## config.mk

```make
export PLATFORM = asap7
export DESIGN_NAME = uart_tx_sched
export DESIGN_NICKNAME = d
export VERILOG_FILES = /design/src/rtl/uart_tx_sched.sv
export SDC_FILE = /design/constraint.sdc
export NUM_CORES = 1
export LEC_CHECK = 0
export ABC_AREA = 1
export BUFFER_PORTS_ARGS = -buffer_cell BUFx2_ASAP7_75t_R
export CAP_MARGIN = 20
export CORE_ASPECT_RATIO = 1.1
export CORE_MARGIN = 2.5
export CORE_UTILIZATION = 25
export CORNER = TC
export DETAILED_ROUTE_END_ITERATION = 10
export GPL_ROUTABILITY_DRIVEN = 0
export GPL_TIMING_DRIVEN = 0
export MAX_ROUTING_LAYER = M5
export PLACE_DENSITY = 0.45
export SLEW_MARGIN = 10
export SYNTH_ARGS = -nofsm -noshare
export SYNTH_HDL_FRONTEND = slang
export SYNTH_SLANG_ARGS = --single-unit
```

## constraint.sdc

```tcl
# times in ps, capacitances in fF
create_clock -name clk -period 320 [get_ports clk]
set_input_delay 32 -clock clk [delete_from_list [all_inputs] [get_ports clk]]
set_output_delay 32 -clock clk [all_outputs]
set_load 1 [all_outputs]
```

## src/rtl/uart_tx_sched.sv

```systemverilog
// uart_tx_sched: round-robin scheduler that feeds bytes from NUM_REQ
// requesters to a single UART sender, one whole frame per grant, with an
// enforced idle gap between frames and a timeout on stalled requesters.
module uart_tx_sched #(
    parameter int NUM_REQ    = 4,
    parameter int GAP_CYCLES = 16,
    parameter int TIMEOUT    = 255,
    localparam int GW        = $clog2(NUM_REQ)
) (
    input  logic                 clk,
    input  logic                 rst,
    input  logic [NUM_REQ-1:0]   req_valid,
    input  logic [8*NUM_REQ-1:0] req_data,
    input  logic [NUM_REQ-1:0]   req_last,
    output logic [NUM_REQ-1:0]   req_ready,
    output logic                 snd_valid,
    output logic [7:0]           snd_data,
    input  logic                 snd_done,
    output logic [GW-1:0]        grant_id,
    output logic                 busy,
    output logic                 frame_done,
    output logic                 abort
);

    typedef enum logic [1:0] {S_IDLE, S_FETCH, S_SEND, S_GAP} state_t;

    state_t        r_state;
    state_t        w_state_nxt;
    logic [GW-1:0] r_grant_id;
    logic [GW-1:0] r_last_grant;
    logic [7:0]    r_snd_data;
    logic          r_snd_valid;
    logic          r_last;
    logic          r_frame_done;
    logic          r_abort;
    logic [7:0]    r_tcnt;
    logic [7:0]    r_gcnt;

    logic [GW-1:0] w_rr_pick;
    logic          w_any_valid;
    logic          w_gnt_valid;
    logic          w_hs;
    logic [8:0]    w_tcnt_inc;
    logic          w_timeout;
    logic [8:0]    w_gcnt_inc;
    logic          w_gap_end;
    logic          w_frame_end;

    assign w_any_valid = |req_valid;
    assign w_gnt_valid = req_valid[r_grant_id];
    assign w_hs        = (r_state == S_FETCH) && w_gnt_valid;
    assign w_tcnt_inc  = {1'b0, r_tcnt} + 9'd1;
    // The counter only advances while the owner is stalled, so reaching
    // TIMEOUT on this increment is the abort condition.
    assign w_timeout   = (r_state == S_FETCH) && !w_gnt_valid && (w_tcnt_inc == 9'(TIMEOUT));
    assign w_gcnt_inc  = {1'b0, r_gcnt} + 9'd1;
    // GAP always lasts at least one cycle, so GAP_CYCLES of 0 and 1 behave alike.
    assign w_gap_end   = (r_state == S_GAP) && (w_gcnt_inc >= 9'(GAP_CYCLES));
    assign w_frame_end = ((r_state == S_SEND) && snd_done && r_last) || w_timeout;

    // Round-robin pick: nearest valid requester after last_grant wins.
    always_comb begin
        int idx;
        w_rr_pick = r_last_grant;
        for (int k = NUM_REQ; k >= 1; k--) begin
            idx = (int'(r_last_grant) + k) % NUM_REQ;
            if (req_valid[GW'(idx)]) w_rr_pick = GW'(idx);
        end
    end

    // State register.
    always_ff @(posedge clk) begin
        if (rst) r_state <= S_IDLE;
        else     r_state <= w_state_nxt;
    end

    // Next-state decode.
    always_comb begin
        w_state_nxt = r_state;
        case (r_state)
            S_IDLE:  if (w_any_valid) w_state_nxt = S_FETCH;
            S_FETCH: begin
                if (w_hs)           w_state_nxt = S_SEND;
                else if (w_timeout) w_state_nxt = S_GAP;
            end
            S_SEND:  if (snd_done) w_state_nxt = r_last ? S_GAP : S_FETCH;
            S_GAP:   if (w_gap_end) w_state_nxt = S_IDLE;
            default: w_state_nxt = S_IDLE;
        endcase
    end

    // Combinational outputs: ready only toward the owner while fetching.
    always_comb begin
        req_ready = '0;
        busy      = (r_state != S_IDLE);
        if (r_state == S_FETCH) req_ready[r_grant_id] = w_gnt_valid;
    end

    // Grant bookkeeping, byte capture, counters and one-cycle pulses.
    always_ff @(posedge clk) begin
        if (rst) begin
            r_grant_id   <= '0;
            r_last_grant <= GW'(NUM_REQ - 1);
            r_snd_data   <= '0;
            r_snd_valid  <= 1'b0;
            r_last       <= 1'b0;
            r_frame_done <= 1'b0;
            r_abort      <= 1'b0;
            r_tcnt       <= '0;
            r_gcnt       <= '0;
        end else begin
            r_snd_valid  <= w_hs;
            r_frame_done <= (r_state == S_SEND) && snd_done && r_last;
            r_abort      <= w_timeout;
            if ((r_state == S_IDLE) && w_any_valid) r_grant_id <= w_rr_pick;
            if (w_hs) begin
                r_snd_data <= req_data[{r_grant_id, 3'b000} +: 8];
                r_last     <= req_last[r_grant_id];
            end
            if (w_frame_end) r_last_grant <= r_grant_id;
            if (w_hs || (r_state == S_IDLE))
                r_tcnt <= '0;
            else if ((r_state == S_FETCH) && !w_gnt_valid)
                r_tcnt <= w_tcnt_inc[7:0];
            if ((r_state == S_GAP) && !w_gap_end)
                r_gcnt <= w_gcnt_inc[7:0];
            else
                r_gcnt <= '0;
        end
    end

    assign snd_valid  = r_snd_valid;
    assign snd_data   = r_snd_data;
    assign grant_id   = r_grant_id;
    assign frame_done = r_frame_done;
    assign abort      = r_abort;

endmodule

```

==> impl_metrics.env, run 1 <==
export IMPL_drcViolationCount=0
export IMPL_groute_layer_m4_usage=0.0135
export IMPL_use_m2=0.0657
export IMPL_drv_cap=0
export IMPL_diodes=0
export IMPL_synth_comb_area_leader="simple AND/OR/NAND/NOR gates"
export IMPL_wl_m2_um=268
export IMPL_syn_inst=262
export IMPL_dieArea_um2=262
export IMPL_clk_pin_slew_ps=24
export IMPL_max_clock_freq_ghz=3.31
export IMPL_synthSimpleGateAreaFrac=0.304
export IMPL_worstSkewPairLatency_ps=56
export IMPL_io_buffers=59
export IMPL_hold_viol=0
export IMPL_syn_area_um2=31.3
export IMPL_wl_um=754
export IMPL_dieHeight_um=16.7
export IMPL_finalMaxSlewViolations=0
export IMPL_drive_gt1_frac=0.387
export IMPL_vdd_drop_max_mv=2.44
export IMPL_relSlewSlack=0.799
export IMPL_htree_levels=2
export IMPL_coreArea_um2=120
export IMPL_yosysTopAreaCell="DFFHQNx1"
export IMPL_synth_adder_area_share=0
export IMPL_grt_pass1_vias=2333
export IMPL_cp_start_kind="register"
export IMPL_dieWidth_um=15.7
export IMPL_p_int_w=0.000267
export IMPL_skew_ps=4.43
export IMPL_status="finished, final reports clean"
export IMPL_syn_area_per_cell_um2=0.119
export IMPL_dr_wl_m4_um=44
export IMPL_std_cell_rows=42
export IMPL_ys_types=32
export IMPL_yosys_register_bits=34
export IMPL_p_leak_nw=33.7
export IMPL_ys_top_cells_by_area="DFFHQNx1 (32%), AO21x1 (8.4%), NAND2x1 (7.0%), NOR2x1 (6.4%), AOI21x1 (6.3%)"
export IMPL_p_seq_frac=0.364
export IMPL_synth_top_cell_area_share=0.317
export IMPL_switching_share=0.361
export IMPL_crit_fanout=10
export IMPL_synth_compound_area_share=0.275
export IMPL_cp_arrival_ps=271
export IMPL_dr_wl_m3_um=362
export IMPL_cts_buffers=5
export IMPL_setup_viol=0
export IMPL_synth_flop_cell="DFFHQNx1"
export IMPL_cts_tree="done"
export IMPL_setup_tns_final_ps=0
export IMPL_cp_required_ps=288
export IMPL_synth_seq_area_share=0.317
export IMPL_path_class="reg -> out"
export IMPL_grt_max_degree=12
export IMPL_grt_use_m3=0.0692
export IMPL_top_usage_layer="M3"
export IMPL_via_count=2326
export IMPL_via_per_inst=5.47
export IMPL_fin_util=0.331
export IMPL_initial_core_util=0.261
export IMPL_min_period_ps=303
export IMPL_grt_usage=0.0457
export IMPL_overflow=0
export IMPL_critical_path_endpoint_type="primary output"
export IMPL_hpwl_um=643
export IMPL_clockPowerShare=0.197
export IMPL_p_comb_frac=0.439
export IMPL_async_reset_ff_frac=0
export IMPL_wire_per_inst_um=1.77
export IMPL_area_growth_pct=27.0
export IMPL_fin_crit_sh=0.946
export IMPL_grt_pass1_wl_um=1170
export IMPL_hp_class="in -> reg"
export IMPL_powerDensity_nw_per_um2=10500
export IMPL_cts_max_path_buffers=2
export IMPL_rsz0062_at_grt="no"
export IMPL_switching_power_w=0.000150
export IMPL_tightest_slew_ps=64.4
export IMPL_clock_sinks=34
export IMPL_nets=383
export IMPL_drt_pass1_iterations=3
export IMPL_yosys_warnings=1
export IMPL_cts_root_buf="BUFx4"
export IMPL_synthXorXnorAreaFrac=0.0205
export IMPL_synthTopCellsByCount="DFFHQNx1 (34), INVx1 (34), AO21x1 (30)"
export IMPL_drt_iter0_drc=8
export IMPL_drtAntennaViolNets=0
export IMPL_ios=61
## sequential cells by signal (all words and copies together) (netlist names)
register / cells
r_state: 2
snd_valid: 1
grant_id: 2
r_tcnt: 8
frame_done: 1
r_last_grant: 2
r_gcnt: 8
snd_data: 8
abort: 1
r_last: 1
## repair_timing
item / CTS / global route
hold endpoints to repair: 1 / 0
pin swaps: 3 / 0
setup buffers: 6 / 2
setup endpoints to repair: 4 / 4
cloned: 0 / 0
hold buffers: 1 / 0
resized for setup: 1 / 1
## power groups by stage
stage	Sequential, W	Combinational [W]	Clock (W)
2_1_floorplan	0.000157	0.000135	0
3_3_place_gp	0.000158	0.000172	0
3_5_place_dp	0.000158	0.000172	0
4_1_cts	0.000152	0.000183	0.0000843
5_1_grt	0.000152	0.000195	0.0000882
6_report	0.000152	0.000183	0.0000823
## worst max-delay path, cell delays in order, from the launching register on
cell and delay, ps:
DFFHQNx1 59, INVx1 28, NAND2x1 24, BUFx3 33
NOR2x2 20, AND3x1 27, BUFx2 20
## cells by family (layout without fill, tap and decap cells)
group | count (synthesis) | count (layout)
buffers and inverters | 47 | 123
flip-flops | 34 | 34
AO/OA/AOI/OAI | 80 | 80
XOR/XNOR | 4 | 4
other | 1 | 4
AND/OR/NAND/NOR | 96 | 96
## cells in the final DEF, fill, tap and decap left out, types with 9 or more instances in the layout
master / instances
AND2x2: 21
AO21x1: 30
AO22x1: 9
AOI21x1: 17
BUFx2: 66
BUFx3: 10
DFFHQNx1: 33
INVx1: 34
NAND2x1: 25
NOR2x1: 23
OAI21x1: 11
## layer usage
layer / vias to the layer above / part of all wire
M1: 1014 / -
M2: 1172 / 0.36
M3: 82 / 0.48
M4: 58 / 0.058
M5: 0 / 0.10
M6: 0 / 0
M7: - / 0
## final timing paths
check,end,depth (start not counted),startpoint,slack (ps)
worst max-delay path,req_ready[0],6,r_state[0]$_SDFFE_PP0P_,17
worst min register to register,r_gcnt[3]$_SDFF_PP0_,1,r_gcnt[3]$_SDFF_PP0_,53
worst min-delay path,r_state[0]$_SDFFE_PP0P_,3,rst,16
worst max register to register,r_last_grant[1]$_SDFFE_PP1P_,10,grant_id[0]$_SDFFE_PP0P_,38
## through the flow
stage | instances | hold WS [ps] | instance area, µm² | power (W) | worst slack, ps
4_1_cts | 423 | 15.5 | 39.5 | 0.000419 | 0.363
2_1_floorplan | 265 | 51.4 | 31.4 | 0.000292 | 50.1
6_report | 425 | 16.2 | 39.7 | 0.000417 | 17.4
5_1_grt | 425 | 16.6 | 39.7 | 0.000436 | 5.74
3_3_place_gp | 408 | 52.7 | 38.2 | 0.000330 | 25.0
3_5_place_dp | 408 | 53.0 | 38.2 | 0.000330 | 26.5
## final cells by class
| cell class | count | area (µm²) |
|---|---|---|
| Sequential cell | 34 | 9.93 |
| Clock buffer | 6 | 0.627 |
| Tie cell | 4 | 0.175 |
| Timing Repair Buffer | 68 | 5.07 |
| Tap cell | 84 | 2.45 |
| Buffer | 9 | 0.758 |
| Inverter | 38 | 1.84 |
| Multi-Input combinational cell | 180 | 18.7 |
| Clock inverter | 2 | 0.146 |
| Fill cell | 635 | 80.3 |
Note: power is estimated with default switching activity, not from simulation.
==> run 2, diff against run 1 <==
clock period = 385 ps   (was 320 ps; I/O delays follow)
==> impl_metrics.env, run 2 (synthesized netlist as in run 1, its figures left out) <==
export IMPL_setup_viol=0
export IMPL_drt_iter0_drc=13
export IMPL_hold_viol=0
export IMPL_hpwl_um=643
export IMPL_overflow=0
export IMPL_slowest_stage="DFFHQNx1"
export IMPL_worstSkewPairLatency_ps=56
export IMPL_cts_max_path_buffers=2
export IMPL_grt_pass1_wl_um=1160
export IMPL_status="finished, final reports clean"
export IMPL_vdd_drop_max_mv=2.02
export IMPL_grt_pass1_vias=2294
export IMPL_holdWs_ps=6.96
export IMPL_top_usage_layer="M3"
export IMPL_switching_share=0.367
export IMPL_relSlewSlack=0.792
export IMPL_fin_crit_sh=0.914
export IMPL_nets=374
export IMPL_hp_class="in -> reg"
export IMPL_min_delay_start="rst"
export IMPL_powerDensity_nw_per_um2=8630
export IMPL_wl_m2_um=269
export IMPL_drt_pass1_iterations=2
export IMPL_p_seq_frac=0.376
export IMPL_setup_tns_final_ps=0
export IMPL_dieWidth_um=15.7
export IMPL_crit_chain="INVx4, NAND2x1, AOI21x1, NOR2x2, NOR2x2, AND3x1, BUFx2"
export IMPL_drv_cap=0
export IMPL_groute_layer_m4_usage=0.0141
export IMPL_dr_wl_m4_um=45
export IMPL_skew_ps=4.30
export IMPL_wl_um=753
export IMPL_initial_core_util=0.261
export IMPL_grt_usage=0.0454
export IMPL_cts_root_buf="BUFx4"
export IMPL_mostFrequentLayoutCells="BUFx2 (66), INVx1 (34), DFFHQNx1 (34)"
export IMPL_std_cell_rows=42
export IMPL_grt_max_degree=12
export IMPL_critPathBufInv=2
export IMPL_use_m2=0.0648
export IMPL_p_comb_frac=0.420
export IMPL_clockPowerShare=0.204
export IMPL_p_int_w=0.000213
export IMPL_cpPeakStageDelay_ps=79
export IMPL_max_clock_freq_ghz=2.84
export IMPL_min_period_ps=352
export IMPL_path_class="reg -> out"
export IMPL_cts_resized_gates=0
export IMPL_cp_arrival_ps=313
export IMPL_crit_fanout=9
export IMPL_final_common_cell="BUFx2"
export IMPL_drcViolationCount=0
export IMPL_ios=61
export IMPL_htree_levels=2
export IMPL_dieHeight_um=16.7
export IMPL_rsz0062_at_grt="no"
export IMPL_drtAntennaViolNets=0
export IMPL_critical_path_endpoint_type="primary output"
export IMPL_cts_hold_buf=0
export IMPL_clk_pin_slew_ps=24
export IMPL_finalMaxSlewViolations=0
export IMPL_cp_start_kind="register"
export IMPL_via_count=2292
export IMPL_via_per_inst=5.51
export IMPL_crit_start="grant_id[0]$_SDFFE_PP0P_"
export IMPL_area_growth_pct=24.5
export IMPL_dieArea_um2=262
export IMPL_io_buffers=59
export IMPL_switching_power_w=0.000123
export IMPL_clock_sinks=34
export IMPL_drive_gt1_frac=0.367
export IMPL_worst_path_most_repeated_cell="NOR2x2"
export IMPL_coreArea_um2=120
export IMPL_path_delay_family="simple AND/OR/NAND/NOR gates"
export IMPL_cts_tree="done"
export IMPL_tightest_slew_ps=66.6
export IMPL_cts_buffers=5
export IMPL_dr_wl_m3_um=359
export IMPL_grt_use_m3=0.0683
export IMPL_post_cts_setup_buffers=0
export IMPL_wire_per_inst_um=1.81
export IMPL_worstReg2RegStart="grant_id[0]$_SDFFE_PP0P_"
export IMPL_p_leak_nw=32.4
export IMPL_diodes=0
export IMPL_cp_required_ps=347
[run 2: area by class of cell]
cell class / count / area (µm²)
Tap cell: 84 / 2.45
Timing Repair Buffer: 59 / 4.30
Sequential cell: 34 / 9.91
Inverter: 38 / 1.84
Fill cell: 634 / 81.1
Tie cell: 4 / 0.175
Multi-Input combinational cell: 180 / 18.7
Clock inverter: 2 / 0.146
Buffer: 9 / 0.744
Clock buffer: 6 / 0.627
[run 2: path summary, 6_finish.rpt]
check                            end  slack (ps)  cells past startpoint
max                     req_ready[0]          33                      7
min          r_state[0]$_SDFFE_PP0P_           7                      2
max reg2reg   r_tcnt[6]$_SDFFE_PP0P_          94                      8
min reg2reg     r_gcnt[3]$_SDFF_PP0_          53                      1
[run 2: power by group through the flow]
stage,clock [W],sequential [W],combinational (W)
3_3_place_gp,0,0.000131,0.000143
6_report,0.0000684,0.000126,0.000141
2_1_floorplan,0,0.000130,0.000112
3_5_place_dp,0,0.000131,0.000143
4_1_cts,0.0000701,0.000126,0.000144
5_1_grt,0.0000733,0.000127,0.000151
[run 2: metrics by stage]
step                      total power, W  cell area, µm²  instances  setup WS [ps]   util
after floorplan                 0.000242            31.4        265            115      -
after global placement          0.000274            38.2        408           90.0  0.318
after detailed placement        0.000274            38.2        408           91.5  0.318
after CTS                       0.000340            38.9        416           30.6  0.324
after global routing            0.000351            38.9        416           19.5  0.324
final                           0.000336            38.9        416           33.2  0.324
[run 2: metal layers]
layer | vias up | part of all wire
M7 | - | 0
M6 | 0 | 0
M5 | 0 | 0.10
M4 | 60 | 0.060
M3 | 75 | 0.48
M2 | 1161 | 0.36
M1 | 996 | -
==> run 3, diff against run 2 <==
REMOVE_ABC_BUFFERS = 1   (was default)
==> impl_metrics.env, run 3 (synthesized netlist as in run 1, its figures left out) <==
export IMPL_initial_core_util=0.261
export IMPL_ios=61
export IMPL_finalMaxSlewViolations=0
export IMPL_dieHeight_um=16.7
export IMPL_fin_util=0.325
export IMPL_p_leak_nw=32.7
export IMPL_grt_max_degree=17
export IMPL_overflow=0
export IMPL_cts_max_path_buffers=2
export IMPL_hpwl_um=615
export IMPL_hold_viol=0
export IMPL_fillCellCount=630
export IMPL_io_buffers=60
export IMPL_drv_cap=0
export IMPL_dr_wl_m3_um=344
export IMPL_via_count=2302
export IMPL_hp_class="in -> reg"
export IMPL_drcViolationCount=0
export IMPL_nets=368
export IMPL_drt_pass1_iterations=4
export IMPL_drt_iter0_drc=54
export IMPL_htree_levels=2
export IMPL_min_period_ps=357
export IMPL_vdd_drop_max_mv=2.78
export IMPL_wl_m2_um=289
export IMPL_cts_buffers=5
export IMPL_cp_required_ps=347
export IMPL_status="finished, final reports clean"
export IMPL_max_clock_freq_ghz=2.80
export IMPL_coreArea_um2=120
export IMPL_dieArea_um2=262
export IMPL_dieWidth_um=15.7
export IMPL_grt_pass1_vias=2301
export IMPL_grt_usage=0.0459
export IMPL_setup_tns_final_ps=0
export IMPL_path_class="reg -> out"
export IMPL_relSlewSlack=0.620
export IMPL_cts_tree="done"
export IMPL_clk_pin_slew_ps=23
export IMPL_drtAntennaViolNets=0
export IMPL_drive_gt1_frac=0.362
export IMPL_cp_start_kind="register"
export IMPL_wl_um=759
export IMPL_wire_per_inst_um=1.85
export IMPL_final_common_cell="BUFx2"
export IMPL_clock_sinks=34
export IMPL_worstSkewPairLatency_ps=55
export IMPL_fin_crit_sh=0.926
export IMPL_mostFrequentLayoutCells="BUFx2 (60), INVx1 (34), DFFHQNx1 (32)"
export IMPL_std_cell_rows=42
export IMPL_grt_pass1_wl_um=1190
export IMPL_powerDensity_nw_per_um2=9400
export IMPL_crit_fanout=15
export IMPL_rsz0062_at_grt="no"
export IMPL_via_per_inst=5.61
export IMPL_cp_arrival_ps=318
export IMPL_tightest_slew_ps=122
export IMPL_diodes=0
export IMPL_critical_path_endpoint_type="primary output"
export IMPL_dr_wl_m4_um=56
export IMPL_cts_root_buf="BUFx4"
export IMPL_area_growth_pct=24.6
export IMPL_setup_viol=0
export IMPL_skew_ps=3.22
export IMPL_cts_hold_buf=0
[run 3: worst max-delay path: stages (launching register included)]
cell	delay, ps
DFFHQNx2	97
AOI21x1	47
NOR2x2	36
NOR2x2	29
AND3x1	30
BUFx2	20
[run 3: layout make-up]
class                      instances  area, µm²  area share
timing repair buffer              62       4.55       0.117
clock buffer                       8       1.27      0.0326
multi-input combinational        180       18.7       0.481
inverter                          38       1.84      0.0472
sequential                        34       9.94       0.255
tie                                4      0.175     0.00449
tap                               84       2.45      0.0629
[run 3: path summary, 6_finish.rpt]
path	start	end	slack, ps	cells after the start
max	grant_id[1]$_SDFFE_PP0P_	req_ready[1]	28	5
min reg2reg	r_gcnt[3]$_SDFF_PP0_	r_gcnt[3]$_SDFF_PP0_	52	1
min	rst	r_state[0]$_SDFFE_PP0P_	8	2
max reg2reg	grant_id[1]$_SDFFE_PP0P_	r_tcnt[3]$_SDFFE_PP0P_	66	6
[run 3: timing repair]
item | 4_1_cts | 5_1_grt
cloned | 0 | 0
setup buffers | 2 | 0
endpoints found under the setup margin | 4 | 4
resized for setup | 1 | 1
[run 3: where the power goes]
| group | internal, W | leakage, nW | switching, W |
|---|---|---|---|
| clock | 0.0000648 | 1.76 | 0.0000376 |
| combinational | 0.0000592 | 23.3 | 0.0000738 |
| sequential | 0.000120 | 7.62 | 0.0000105 |
| total | 0.000244 | 32.7 | 0.000122 |
[run 3: stage by stage]
stage	total power, W	setup WS (ps)	area (µm²)	hold WS, ps	std cells
2_1_floorplan	0.000235	55.3	30.7	35.0	256
3_3_place_gp	0.000268	3.86	37.5	52.8	400
3_5_place_dp	0.000268	3.29	37.5	53.0	400
4_1_cts	0.000372	0.269	38.9	7.45	410
5_1_grt	0.000381	12.1	39.0	8.73	410
6_report	0.000366	28.4	39.0	8.29	410
[run 3: layer usage]
metal  GRT usage  vias up  share of wire
M7             -        -              0
M6             -        0              0
M5        0.0243        0          0.091
M4        0.0147       45          0.074
M3        0.0657       76           0.45
M2        0.0689     1197           0.38
M1             -      984              -
